$ cat config.mk
export PLATFORM = ihp-sg13g2
export DESIGN_NAME = match_extend_ctrl
export DESIGN_NICKNAME = d
export VERILOG_FILES = /design/src/rtl/match_extend_ctrl.sv
export SDC_FILE = /design/constraint.sdc
export NUM_CORES = 1
export LEC_CHECK = 0
export ABC_AREA = 1
export BUFFER_PORTS_ARGS = -buffer_cell sg13g2_buf_4
export CORE_ASPECT_RATIO = 1.75
export CORE_UTILIZATION = 42
export CTS_BUF_LIST = sg13g2_buf_8
export CTS_CLUSTER_SIZE = 8
export DETAILED_ROUTE_END_ITERATION = 12
export PLACE_DENSITY = 0.62
export SYNTH_ARGS = -nofsm -noshare
export SYNTH_HDL_FRONTEND = slang
export SYNTH_SLANG_ARGS = --single-unit
$ cat constraint.sdc
create_clock -name clk -period 2.71 [get_ports clk]
set_clock_uncertainty 0.1 [all_clocks]
set_input_delay 0.1355 -clock clk [delete_from_list [all_inputs] [get_ports clk]]
set_output_delay 0.1355 -clock clk [all_outputs]
set_load 0.1 [all_outputs]
$ cat src/rtl/match_extend_ctrl.sv
// Match-length extension sequencer: issues chunked compare rounds starting past the
// verified prefix, accumulates first-mismatch lengths, and saturates at MAX_MATCH_LEN.
module match_extend_ctrl #(
  parameter int MASK_WIDTH      = 14,
  parameter int MATCH_LEN_WIDTH = 8,
  parameter int MAX_MATCH_LEN   = 255,
  parameter int ADDR_WIDTH      = 16,
  parameter int ROUND_WIDTH     = 5
) (
  input  logic                       clk,
  input  logic                       rst_n,
  input  logic                       req_valid,
  output logic                       req_ready,
  input  logic [ADDR_WIDTH-1:0]      req_head_addr,
  input  logic [ADDR_WIDTH-1:0]      req_hist_addr,
  input  logic [MATCH_LEN_WIDTH-1:0] req_init_len,
  output logic                       cmp_req_valid,
  input  logic                       cmp_req_ready,
  output logic [ADDR_WIDTH-1:0]      cmp_req_head_addr,
  output logic [ADDR_WIDTH-1:0]      cmp_req_hist_addr,
  input  logic                       cmp_rsp_valid,
  output logic                       cmp_rsp_ready,
  input  logic [MASK_WIDTH-1:0]      cmp_rsp_bitmask,
  output logic                       rsp_valid,
  input  logic                       rsp_ready,
  output logic [MATCH_LEN_WIDTH-1:0] rsp_match_len,
  output logic                       rsp_saturated,
  output logic [ROUND_WIDTH-1:0]     rsp_rounds
);

  localparam int CW = $clog2(MASK_WIDTH + 1);
  localparam logic [MATCH_LEN_WIDTH:0]   MAX_LEN_W = (MATCH_LEN_WIDTH+1)'(MAX_MATCH_LEN);
  localparam logic [MATCH_LEN_WIDTH-1:0] MAX_LEN   = MATCH_LEN_WIDTH'(MAX_MATCH_LEN);
  localparam logic [ADDR_WIDTH-1:0]      STRIDE    = ADDR_WIDTH'(MASK_WIDTH);
  localparam logic [CW-1:0]              FULL_CHK  = CW'(MASK_WIDTH);
  localparam logic [ROUND_WIDTH-1:0]     ROUND_MAX = {ROUND_WIDTH{1'b1}};

  typedef enum logic [1:0] {
    ST_IDLE  = 2'd0,
    ST_ISSUE = 2'd1,
    ST_WAIT  = 2'd2,
    ST_DONE  = 2'd3
  } state_t;

  state_t                     r_state, w_state_nxt;
  logic [MATCH_LEN_WIDTH-1:0] r_len, w_len_nxt;
  logic                       r_sat, w_sat_nxt;
  logic [ROUND_WIDTH-1:0]     r_rounds, w_rounds_nxt;
  logic [ADDR_WIDTH-1:0]      r_head_ptr, w_head_ptr_nxt;
  logic [ADDR_WIDTH-1:0]      r_hist_ptr, w_hist_ptr_nxt;
  logic [CW-1:0]              w_chunk;
  logic [MATCH_LEN_WIDTH:0]   w_sum;

  // Same first-mismatch rule as the match length encoder: lowest zero bit wins.
  function automatic logic [CW-1:0] first_zero(input logic [MASK_WIDTH-1:0] mask);
    logic [CW-1:0] idx;
    idx = CW'(MASK_WIDTH);
    for (int i = MASK_WIDTH - 1; i >= 0; i--) begin
      if (!mask[i]) begin
        idx = CW'(i);
      end else begin
        idx = idx;
      end
    end
    return idx;
  endfunction

  assign w_chunk = first_zero(cmp_rsp_bitmask);
  assign w_sum   = {1'b0, r_len} + (MATCH_LEN_WIDTH+1)'(w_chunk);

  // Next-state and datapath update.
  always_comb begin
    w_state_nxt    = r_state;
    w_len_nxt      = r_len;
    w_sat_nxt      = r_sat;
    w_rounds_nxt   = r_rounds;
    w_head_ptr_nxt = r_head_ptr;
    w_hist_ptr_nxt = r_hist_ptr;
    case (r_state)
      ST_IDLE: begin
        if (req_valid) begin
          w_rounds_nxt   = {ROUND_WIDTH{1'b0}};
          w_head_ptr_nxt = req_head_addr + ADDR_WIDTH'(req_init_len);
          w_hist_ptr_nxt = req_hist_addr + ADDR_WIDTH'(req_init_len);
          if ({1'b0, req_init_len} >= MAX_LEN_W) begin
            w_len_nxt   = MAX_LEN;
            w_sat_nxt   = 1'b1;
            w_state_nxt = ST_DONE;
          end else begin
            w_len_nxt   = req_init_len;
            w_sat_nxt   = 1'b0;
            w_state_nxt = ST_ISSUE;
          end
        end else begin
          w_state_nxt = ST_IDLE;
        end
      end
      ST_ISSUE: begin
        if (cmp_req_ready) begin
          w_rounds_nxt = (r_rounds == ROUND_MAX) ? r_rounds : r_rounds + {{(ROUND_WIDTH-1){1'b0}}, 1'b1};
          w_state_nxt  = ST_WAIT;
        end else begin
          w_state_nxt = ST_ISSUE;
        end
      end
      ST_WAIT: begin
        // Saturation is checked before mismatch so a clamped result is always flagged.
        if (cmp_rsp_valid) begin
          if (w_sum >= MAX_LEN_W) begin
            w_len_nxt   = MAX_LEN;
            w_sat_nxt   = 1'b1;
            w_state_nxt = ST_DONE;
          end else if (w_chunk < FULL_CHK) begin
            w_len_nxt   = w_sum[MATCH_LEN_WIDTH-1:0];
            w_state_nxt = ST_DONE;
          end else begin
            w_len_nxt      = w_sum[MATCH_LEN_WIDTH-1:0];
            w_head_ptr_nxt = r_head_ptr + STRIDE;
            w_hist_ptr_nxt = r_hist_ptr + STRIDE;
            w_state_nxt    = ST_ISSUE;
          end
        end else begin
          w_state_nxt = ST_WAIT;
        end
      end
      ST_DONE: begin
        if (rsp_ready) begin
          w_state_nxt = ST_IDLE;
        end else begin
          w_state_nxt = ST_DONE;
        end
      end
      default: begin
        w_state_nxt = ST_IDLE;
      end
    endcase
  end

  // State and datapath registers.
  always_ff @(posedge clk or negedge rst_n) begin
    if (!rst_n) begin
      r_state    <= ST_IDLE;
      r_len      <= {MATCH_LEN_WIDTH{1'b0}};
      r_sat      <= 1'b0;
      r_rounds   <= {ROUND_WIDTH{1'b0}};
      r_head_ptr <= {ADDR_WIDTH{1'b0}};
      r_hist_ptr <= {ADDR_WIDTH{1'b0}};
    end else begin
      r_state    <= w_state_nxt;
      r_len      <= w_len_nxt;
      r_sat      <= w_sat_nxt;
      r_rounds   <= w_rounds_nxt;
      r_head_ptr <= w_head_ptr_nxt;
      r_hist_ptr <= w_hist_ptr_nxt;
    end
  end

  assign req_ready         = (r_state == ST_IDLE);
  assign cmp_req_valid     = (r_state == ST_ISSUE);
  assign cmp_rsp_ready     = (r_state == ST_WAIT);
  assign rsp_valid         = (r_state == ST_DONE);
  assign cmp_req_head_addr = r_head_ptr;
  assign cmp_req_hist_addr = r_hist_ptr;
  assign rsp_match_len     = r_len;
  assign rsp_saturated     = r_sat;
  assign rsp_rounds        = r_rounds;

endmodule

==> results of run 1 <==
## metal layers
metal	up-vias	routed length [µm]
Metal1	2266	-
Metal2	1771	9640
Metal3	60	6600
Metal4	2	428
Metal5	-	41
## Yosys cell counts
cell type  instances
nand2_1          155
nand2_2           46
a22oi_1            6
and2_1             2
nor3_1             7
buf_8              3
a21o_1             5
nor2_1            54
nor2b_1           10
nand3_1           73
buf_4              3
nand2b_1          13
nor2b_2            1
inv_1             84
dfrbpq_1          48
nand4_1            6
buf_2              2
o21ai_1           42
a21oi_1           20
nor2_2             4
nand3b_1           2
xor2_1            16
buf_1             12
xnor2_1            9
nor4_1             1
## path summary, 6_finish.rpt
check	startpoint	endpoint	slack (ns)	depth (start not counted)
worst max-delay path	cmp_rsp_bitmask[10]	cmp_req_head_addr[9]$_DFFE_PN0P_	0.38	20
worst min-delay path	rst_n	cmp_req_hist_addr[12]$_DFFE_PN0P_	0.05	1
worst max register to register	cmp_req_head_addr[1]$_DFFE_PN0P_	cmp_req_head_addr[15]$_DFFE_PN0P_	0.50	26
worst min register to register	cmp_req_head_addr[0]$_DFFE_PN0P_	cmp_req_head_addr[0]$_DFFE_PN0P_	0.20	2
max in group asynchronous	rst_n	rsp_match_len[2]$_DFFE_PN0P_	1.63	4
min in group clk	req_head_addr[0]	cmp_req_head_addr[0]$_DFFE_PN0P_	0.08	3
## metrics by stage
| stage | cells | utilization | hold WS, ns | power, mW | worst slack (ns) |
|---|---|---|---|---|---|
| 2_1_floorplan | 624 | - | 0.133 | 3.81 | 0.377 |
| 3_3_place_gp | 747 | 0.527 | 0.182 | 4.54 | 0.320 |
| 3_5_place_dp | 747 | 0.527 | 0.199 | 4.58 | 0.205 |
| 4_1_cts | 756 | 0.540 | 0.0386 | 5.01 | 0.391 |
| 5_1_grt | 756 | 0.540 | 0.0256 | 5.25 | 0.121 |
| 6_report | 756 | 0.540 | 0.0480 | 4.96 | 0.381 |
## kinds of logic (layout without fill, tap and decap cells)
| group | count (synthesis) | in the layout |
|---|---|---|
| flops | 48 | 48 |
| xor+xnor | 25 | 25 |
| compound gates | 73 | 73 |
| simple gates | 374 | 374 |
| buf+inv | 104 | 236 |
## power breakdown
group / switching, mW / internal (mW)
clock network: 0.180 / 0.244
logic: 2.03 / 0.857
registers: 0.218 / 1.43
total: 2.43 / 2.53
## worst max-delay path, stage by stage
cell and delay, ns:
buf_4 0.07, nand2_2 0.05, a21o_1 0.11, a21oi_1 0.08, nor2_1 0.05, o21ai_1 0.16
xnor2_1 0.19, nand4_1 0.15, nand2_1 0.08, nand2_2 0.07, nand3_1 0.07, nand4_1 0.18
nor2_2 0.11, nand2_1 0.08, nand3_1 0.07, nand2_2 0.14, nand2_2 0.14, buf_1 0.25
nand2_2 0.08, nand2_1 0.04
## cells in the final DEF, fill, tap and decap left out
cell	count
nand2_2	46
xnor2_1	9
nor2_2	4
nor2b_1	10
a21oi_1	20
a21o_1	5
o21ai_1	42
dfrbpq_1	48
nor2b_2	1
nor3_1	7
buf_2	1
a22oi_1	6
buf_8	9
nor4_1	1
nand2b_1	13
buf_4	109
nand2_1	155
and2_1	2
nand3_1	73
nor2_1	54
inv_1	84
nand4_1	6
buf_1	33
nand3b_1	2
xor2_1	16
## area by class of cell
type	count	area, µm²	area share
inverters	84	457	0.0506
repair buffers	143	1830	0.203
flip-flops and latches	48	2350	0.260
multi-input cells	472	4180	0.463
clock buffers	9	212	0.0235
## state kept, by name, indices dropped and copies added (netlist names)
signal	count
rsp_rounds	5
r_state	2
rsp_match_len	8
cmp_req_hist_addr	16
cmp_req_head_addr	16
rsp_saturated	1
==> key figures, run 1 <==
Routing
  – Final WL: approximately 17000 µm
  – Routed via count: 4099
  – DRT Pass-1 Iters: 4
  – Vias per cell: 5.42
  – First-iteration detailed-routing DRC count: 265
  – Antenna-violating nets left: 0
  – Number of remaining DRC errors: 0
  – Routed len/inst: 22.1 µm

Pwr
  – PwrDens: 549 nW/µm²
  – Leakage: 518 nW
  – VDD IR max: around 16 mV

Timing
  – F_max: 429 MHz
  – Slew @ Worst Pin: between 0.4 and 0.5 ns
  – Final Setup Violations: 0
  – Setup tns final: 0 ns
  – Max-fanout violation count: 0
  – Max_slew headroom: 0.830
  – Final Slew Violations: 0
  – Endpoints failing hold: 0
  – RSZ-0062 raised after global routing: false
  – Minimum clock period: 2.33 ns
  – Period utilization: 0.859

Synth
  – Complex-gate fraction of the synthesized area: 0.0958
  – Xor/xnor share of the synthesized area: 0.0503
  – Yosys top cell by area: dfrbpq_1
  – Seq/Total Area, Yosys: 0.326
  – Synthesized instance count: 624
  – Post-synthesis simple-gate area fraction: 0.434
  – Distinct cells, synth: 25
  – Ys Warns: 1
  – Yosys reg bits: 48
  – Multiplexer share of the synthesized area: 0
  – Synth Net Count: 684
  – Syn Area/Cell: 11.6 µm²
  – Post-synth top area share: 0.326
  – Main combinational cell family by area after synthesis: simple AND/OR/NAND/NOR gates
  – Cell Area, Synth: 7210 µm²
  – Top cells by area, synth: dfrbpq_1 (33%), nand2_1 (16%), nand3_1 (9.2%), nand2_2 (6.9%), inv_1 (6.3%)

Global route
  – Top Usage Layer GRT: Metal2
  – Pin count of the biggest net entering global routing: 9
  – GRT Util Overall: 0.0840
  – GR Util Metal2: 0.234
  – Vias in the first global route: a little over 4000
  – GR Metal3 Demand/Resource: 0.116
  – Total gr overflow: 0
  – First-pass GRT wire length: approximately 26000 µm
  – Initial antenna violation count: 0
  – Metal4 usage: 0

Outcome
  – Status: completed

Clock network
  – TritonCTS clock tree: done
  – Clock sinks: 48
  – Root buffer cell: buf_8
  – Clock latency on the worst-skew pair: about 0.18 ns
  – Clk buf depth: 2
  – H-tree depth: 3
  – Reg clk slew, reported paths: 0.03 ns
  – Hold-fix buffers at CTS: 0
  – TritonCTS Buffers: 9
  – Post-CTS Resized: 0
  – Post-CTS Setup Inserts: 0

Placed design
  – Post-DP HPWL: 14300 µm
  – Gpl congestion: 0.503
  – Placement Cell Area: around 8800 µm²
  – Port bufs: 109

Floorplan
  – Tapcells: 0
  – Die area: 27900 µm²
  – Die Wd: 134 µm
  – Io pins: between 100 and 150
  – # rows: 45
  – Die Ht: 208 µm
  – Core Footprint: 16700 µm²
  – Initial core utilization: 0.431

Finish
  – N_diodes: 0
  – Nets: just over 800
  – Share of layout cells above drive strength 1: 0.225
  – Area Growth Syn to Fin: 25.3%
  – Fill cell count: 1069
  – Post-route cell area: approximately 9000 µm²

Setup path
  – CP max FO: 8
  – WP data required: 2.67 ns
  – Crit Path Category: primary input to flop
  – WP data arrival: ~2.3 ns
  – Crit. End Element: flop
  – Crit path launch type: primary input

Run
  – Max_cap viols: 0

Min path
  – Worst Hold Class: primary input to asynchronous set/reset pin
Power figures use the tool's default switching activity.
==> run 2: changes to the inputs <==
Clock period 2.71 ns to 2.64 ns, I/O delays scaled along.
==> run 2 against run 1 <==
  * Core utilization barely moved
  * Combinational power up 3%
  * Cell count rose by 0.13%
  * Critical path type is now flop to flop
==> key figures, run 2 (synthesis results as in run 1) <==
Setup path
  – CP max FO: 5
  – Launch point of the worst reg-to-reg path: cmp_req_hist_addr[1]$_DFFE_PN0P_
  – Slowest stage cell, crit path: dfrbpq_1
  – Crit Path Category: flop to flop
  – WP data required: 2.60 ns
  – Crit. End Element: flop
  – Crit path largest cell delay: between 0.2 and 0.25 ns
  – WP data arrival: approximately 2.2 ns
  – R2r endpoint: cmp_req_hist_addr[15]$_DFFE_PN0P_
  – Crit path launch type: flop
  – Critical path's top delay family: simple AND/OR/NAND/NOR gates
  – Setup slack, reg-to-reg: 0.42 ns
  – R2R depth: 25
  – Crit path buffers/inverters: 8

Timing
  – RSZ-0062 raised after global routing: false
  – F_max: approximately 450 MHz
  – Max-fanout violation count: 0
  – Endpoints failing hold: 0
  – Final Setup Violations: 0
  – Period utilization: 0.841
  – Slew @ Worst Pin: 0.384 ns
  – Final Slew Violations: 0
  – Max_slew headroom: 0.847
  – Setup tns final: 0 ns
  – WHS: 0.0695 ns
  – Final WS setup: 0.419 ns
  – Minimum clock period: between 2 and 2.5 ns

Floorplan
  – Die Ht: 208 µm
  – Die Wd: 134 µm
  – Die area: between 20000 and 30000 µm²
  – Initial core utilization: 0.431
  – Core Footprint: about 17000 µm²
  – # rows: 45
  – Io pins: 110
  – Tapcells: 0

Routing
  – Vias per cell: 5.40
  – Final WL: 16900 µm
  – Antenna-violating nets left: 0
  – DRT Pass-1 Iters: 4
  – Number of remaining DRC errors: 0
  – Routed len/inst: 22.4 µm
  – Routed length on Metal2: 9840 µm
  – Metal4 WL: approximately 400 µm
  – Metal3 wire length: 6710 µm
  – First-iteration detailed-routing DRC count: 236
  – Routed via count: between 4000 and 5000

Finish
  – Leading cell type in the layout, fill and taps excluded: nand2_1
  – Final non-filler cell total: 757
  – N_diodes: 0
  – Post-route cell area: 9040 µm²
  – Share of layout cells above drive strength 1: 0.225
  – Most frequent cells in the layout: nand2_1 (155), buf_4 (109), inv_1 (84)
  – Fill cell count: 1040
  – Area Growth Syn to Fin: 25.4%
  – Nets: 819
  – Finished Core Util: 0.540

Clock network
  – TritonCTS clock tree: done
  – Clk buf depth: 2
  – H-tree depth: 3
  – Hold-fix buffers at CTS: 0
  – Root buffer cell: buf_8
  – Clock latency on the worst-skew pair: about 0.18 ns
  – Post-CTS Resized: 0
  – TritonCTS Buffers: 9
  – Clock sinks: 48
  – Reg clk slew, reported paths: 0.03 ns
  – Post-CTS Setup Inserts: 0

Global route
  – Pin count of the biggest net entering global routing: 9
  – Vias in the first global route: 4049
  – Total gr overflow: 0
  – GRT Util Overall: 0.0852
  – Initial antenna violation count: 0
  – First-pass GRT wire length: ~27000 µm

Pwr
  – PwrDens: 565 nW/µm²
  – Power, Total: 5.11 mW
  – VDD IR max: 9.81 mV
  – Leakage: 526 nW

Placed design
  – Placement Cell Area: 8830 µm²
  – Post-DP HPWL: 14300 µm
  – Gpl congestion: 0.497
  – Port bufs: 109
  – Placed Cells: ~750
  – Pre-CTS WS: 0.234 ns

Min path
  – Worst Hold Class: primary input to asynchronous set/reset pin

Outcome
  – Status: completed

Run
  – Max_cap viols: 0
-- run 2: cell types whose count changed in the layout (fill, tap and decap cells not counted), sizes merged --
cell	change
buf	+1
-- run 2: worst max-delay path by stage --
stage                                          start                                end  slack (ns)  cells past startpoint
floorplan           cmp_req_hist_addr[1]$_DFFE_PN0P_  cmp_req_hist_addr[15]$_DFFE_PN0P_        0.31                     25
global placement                 cmp_rsp_bitmask[10]   cmp_req_head_addr[3]$_DFFE_PN0P_        0.36                     20
detailed placement               cmp_rsp_bitmask[10]  cmp_req_hist_addr[14]$_DFFE_PN0P_        0.23                     21
CTS                 cmp_req_head_addr[1]$_DFFE_PN0P_  cmp_req_head_addr[15]$_DFFE_PN0P_        0.43                     26
global route        cmp_req_head_addr[1]$_DFFE_PN0P_  cmp_req_head_addr[15]$_DFFE_PN0P_         0.1                     26
finish              cmp_req_hist_addr[1]$_DFFE_PN0P_  cmp_req_hist_addr[15]$_DFFE_PN0P_        0.42                     25
-- run 2: per-layer routing --
| metal | vias up | share of wire | track usage |
|---|---|---|---|
| Metal5 | - | 0 | 0 |
| Metal4 | 0 | 0.024 | 0 |
| Metal3 | 76 | 0.40 | 0.117 |
| Metal2 | 1737 | 0.58 | 0.239 |
| Metal1 | 2277 | - | - |
-- run 2: power by group --
part	internal (mW)	switching, mW
clock network	0.251	0.184
logic	0.885	2.10
registers	1.47	0.223
-- run 2: layout make-up --
cell class | instances | area [µm²] | share of cell area
inverter | 84 | 457 | 0.0506
clock buffer | 9 | 212 | 0.0235
sequential | 48 | 2350 | 0.260
multi-input combinational | 472 | 4180 | 0.463
timing repair buffer | 144 | 1840 | 0.203
-- run 2: worst reg2reg max path: cells and delay by family (launching register included) --
kind / cells / stage delay, ns
and+or+nand+nor: 15 / 1.10
buffers and inverters: 8 / 0.47
DFF: 1 / 0.23
xor gates and xnor gates: 1 / 0.11
AOI/OAI and AO/OA: 1 / 0.09
==> run 3: changes to the inputs <==
Clock period 2.64 ns to 2.1 ns, I/O delays scaled along.
==> run 3 against run 2 <==
  * Hold slack got worse by 0.040 ns
  * Register-to-register slack got worse by 0.23 ns
  * Design area rose by 5.4%
  * Via count rose by 4.5%
  * Non-clock buffer count rose by 33
  * Die area did not move
  * Flip-flop and latch count did not move
  * Global-route usage rose by 0.11 points
==> key figures, run 3 (synthesis results as in run 1) <==
Pwr
  – Switching power: 3.21 mW
  – Sw frac: 0.483
  – Int Pwr: around 3.4 mW
  – Logic pwr share: 0.593
  – Leakage: ~500 nW
  – Clk pwr share: 0.086
  – PwrDens: 697 nW/µm²
  – Reg power frac: 0.321
  – VDD IR max: 9.46 mV

Timing
  – F_max: 513 MHz
  – Final WS setup: around 0.15 ns
  – Period utilization: 0.928
  – Max_slew headroom: 0.831
  – Endpoints failing hold: 0
  – Slew @ Worst Pin: 0.425 ns
  – Max-fanout violation count: 0
  – RSZ-0062 raised after global routing: true
  – WHS: 0.0295 ns
  – Minimum clock period: 1.95 ns
  – Final Setup Violations: 0
  – Final Slew Violations: 0

Setup path
  – R2R depth: 26
  – Crit path launch: cmp_rsp_bitmask[10]
  – WP data required: 2.06 ns
  – Crit Path Category: primary input to flop
  – Slowest stage cell, crit path: nand4_1
  – Setup crit end: cmp_req_head_addr[13]$_DFFE_PN0P_
  – Launch point of the worst reg-to-reg path: cmp_req_hist_addr[3]$_DFFE_PN0P_
  – Crit path cell chain: buf_4 > nand2_2 > a21o_1 > a21oi_1 > nor2_1 > o21ai_1 > xnor2_1 > nand4_1 > nand2_2 > nand2_2 > nand3_1 > nand4_1 > buf_2 > nor2_2 > nand2_1 > nand3_1 > nand2_2 > nand2_2 > buf_4 > buf_1 > nand2_2 > nand2_1
  – Crit path largest cell delay: 0.15 ns
  – R2r endpoint: cmp_req_hist_addr[14]$_DFFE_PN0P_
  – Setup slack, reg-to-reg: 0.19 ns
  – Crit-path most repeated cell: nand2_2
  – CP max FO: 3
  – WP data arrival: 1.91 ns
  – Crit path launch type: primary input
  – Crit. End Element: flop

Routing
  – Routed len/inst: 21.5 µm
  – First-iteration detailed-routing DRC count: 203
  – DRT Pass-1 Iters: 4
  – Antenna-violating nets left: 0
  – Final WL: 17200 µm
  – Routed via count: 4274
  – Number of remaining DRC errors: 0
  – Vias per cell: about 5.4

Floorplan
  – Die area: about 28000 µm²
  – Io pins: 110
  – Die Wd: 134 µm
  – Die Ht: about 210 µm
  – Core Footprint: 16700 µm²
  – # rows: 45
  – Initial core utilization: 0.431
  – Tapcells: 0

Clock network
  – Reg clk slew, reported paths: 0.03 ns
  – H-tree depth: 3
  – Clock latency on the worst-skew pair: roughly 0.18 ns
  – TritonCTS clock tree: done
  – Clock sinks: 48
  – TritonCTS Buffers: 9
  – Clk buf depth: 2
  – Root buffer cell: buf_8

Finish
  – Most frequent cells in the layout: nand2_1 (147), buf_4 (112), inv_1 (84)
  – N_diodes: 0
  – Fill cell count: about 1000
  – Share of layout cells above drive strength 1: 0.277
  – Post-route cell area: 9530 µm²
  – Area Growth Syn to Fin: 32.1%
  – Leading cell type in the layout, fill and taps excluded: nand2_1
  – Nets: 852

Global route
  – Total gr overflow: 0
  – Pin count of the biggest net entering global routing: 9
  – Initial antenna violation count: 0
  – GRT Util Overall: 0.0863
  – Vias in the first global route: 4131
  – First-pass GRT wire length: 26900 µm

Placed design
  – Port bufs: ~110
  – Gpl congestion: 0.497
  – Post-DP HPWL: 14500 µm
  – Placement Cell Area: 9100 µm²
  – Pre-CTS WS: -0.0248 ns

Min path
  – Worst Hold Class: primary input to asynchronous set/reset pin

Run
  – Max_cap viols: 0

Outcome
  – Status: completed
-- run 3: timing repair --
item / CTS / global route
hold buffers: 0 / 0
endpoints found under the hold margin: 0 / 0
setup endpoints to repair: 1 / 31
gates resized for setup: 2 / 26
setup buffers: 0 / 10
pin swaps: 0 / 6
-- run 3: power by group through the flow --
stage,logic [mW],registers [mW],clock network (mW)
2_1_floorplan,1.54,3.39,0
3_3_place_gp,3.87,2.14,0
3_5_place_dp,3.89,2.15,0
4_1_cts,3.90,2.14,0.587
5_1_grt,4.23,2.18,0.616
6_report,3.94,2.13,0.569
-- run 3: worst max-delay path: cells and delay by family --
kind            cells  cell delay (ns)
compound gates      3             0.30
xor+xnor            1             0.13
simple gates       14             0.95
buf+inv             4             0.41
-- run 3: cell type report --
class	count	area (µm²)	area share
Multi-Input combinational cell	472	4260	0.447
Timing Repair Buffer	177	2170	0.228
Sequential cell	48	2370	0.249
Inverter	84	470	0.0493
Clock inverter	7	38.1	0.00400
Clock buffer	9	212	0.0223
-- run 3: worst min path at each step --
stage / startpoint / end / slack [ns]
global placement: cmp_req_head_addr[0]$_DFFE_PN0P_ / cmp_req_head_addr[0]$_DFFE_PN0P_ / 0.18
finish: rst_n / cmp_req_head_addr[12]$_DFFE_PN0P_ / 0.03
detailed placement: cmp_req_hist_addr[0]$_DFFE_PN0P_ / cmp_req_hist_addr[0]$_DFFE_PN0P_ / 0.19
floorplan: rst_n / cmp_req_head_addr[0]$_DFFE_PN0P_ / 0.10
global route: rst_n / cmp_req_head_addr[12]$_DFFE_PN0P_ / 0.01
CTS: rst_n / cmp_req_head_addr[12]$_DFFE_PN0P_ / 0.01
-- run 3: through the flow --
stage | instances | power [mW] | util | setup TNS, ns
2_1_floorplan | 624 | 4.94 | - | -0.0165
4_1_cts | 787 | 6.63 | 0.559 | 0
6_report | 797 | 6.64 | 0.569 | 0
3_5_place_dp | 771 | 6.04 | 0.544 | -0.228
3_3_place_gp | 771 | 6.01 | 0.544 | 0
5_1_grt | 797 | 7.02 | 0.569 | -0.0351
-- run 3: layer usage --
layer   wire length (µm)  share of wire  vias up  GRT usage
Metal3              6620           0.39       78      0.116
Metal4               614          0.036        3          0
Metal5                32         0.0019        -          0
Metal2              9890           0.58     1843      0.244
Metal1                 -              -     2350          -
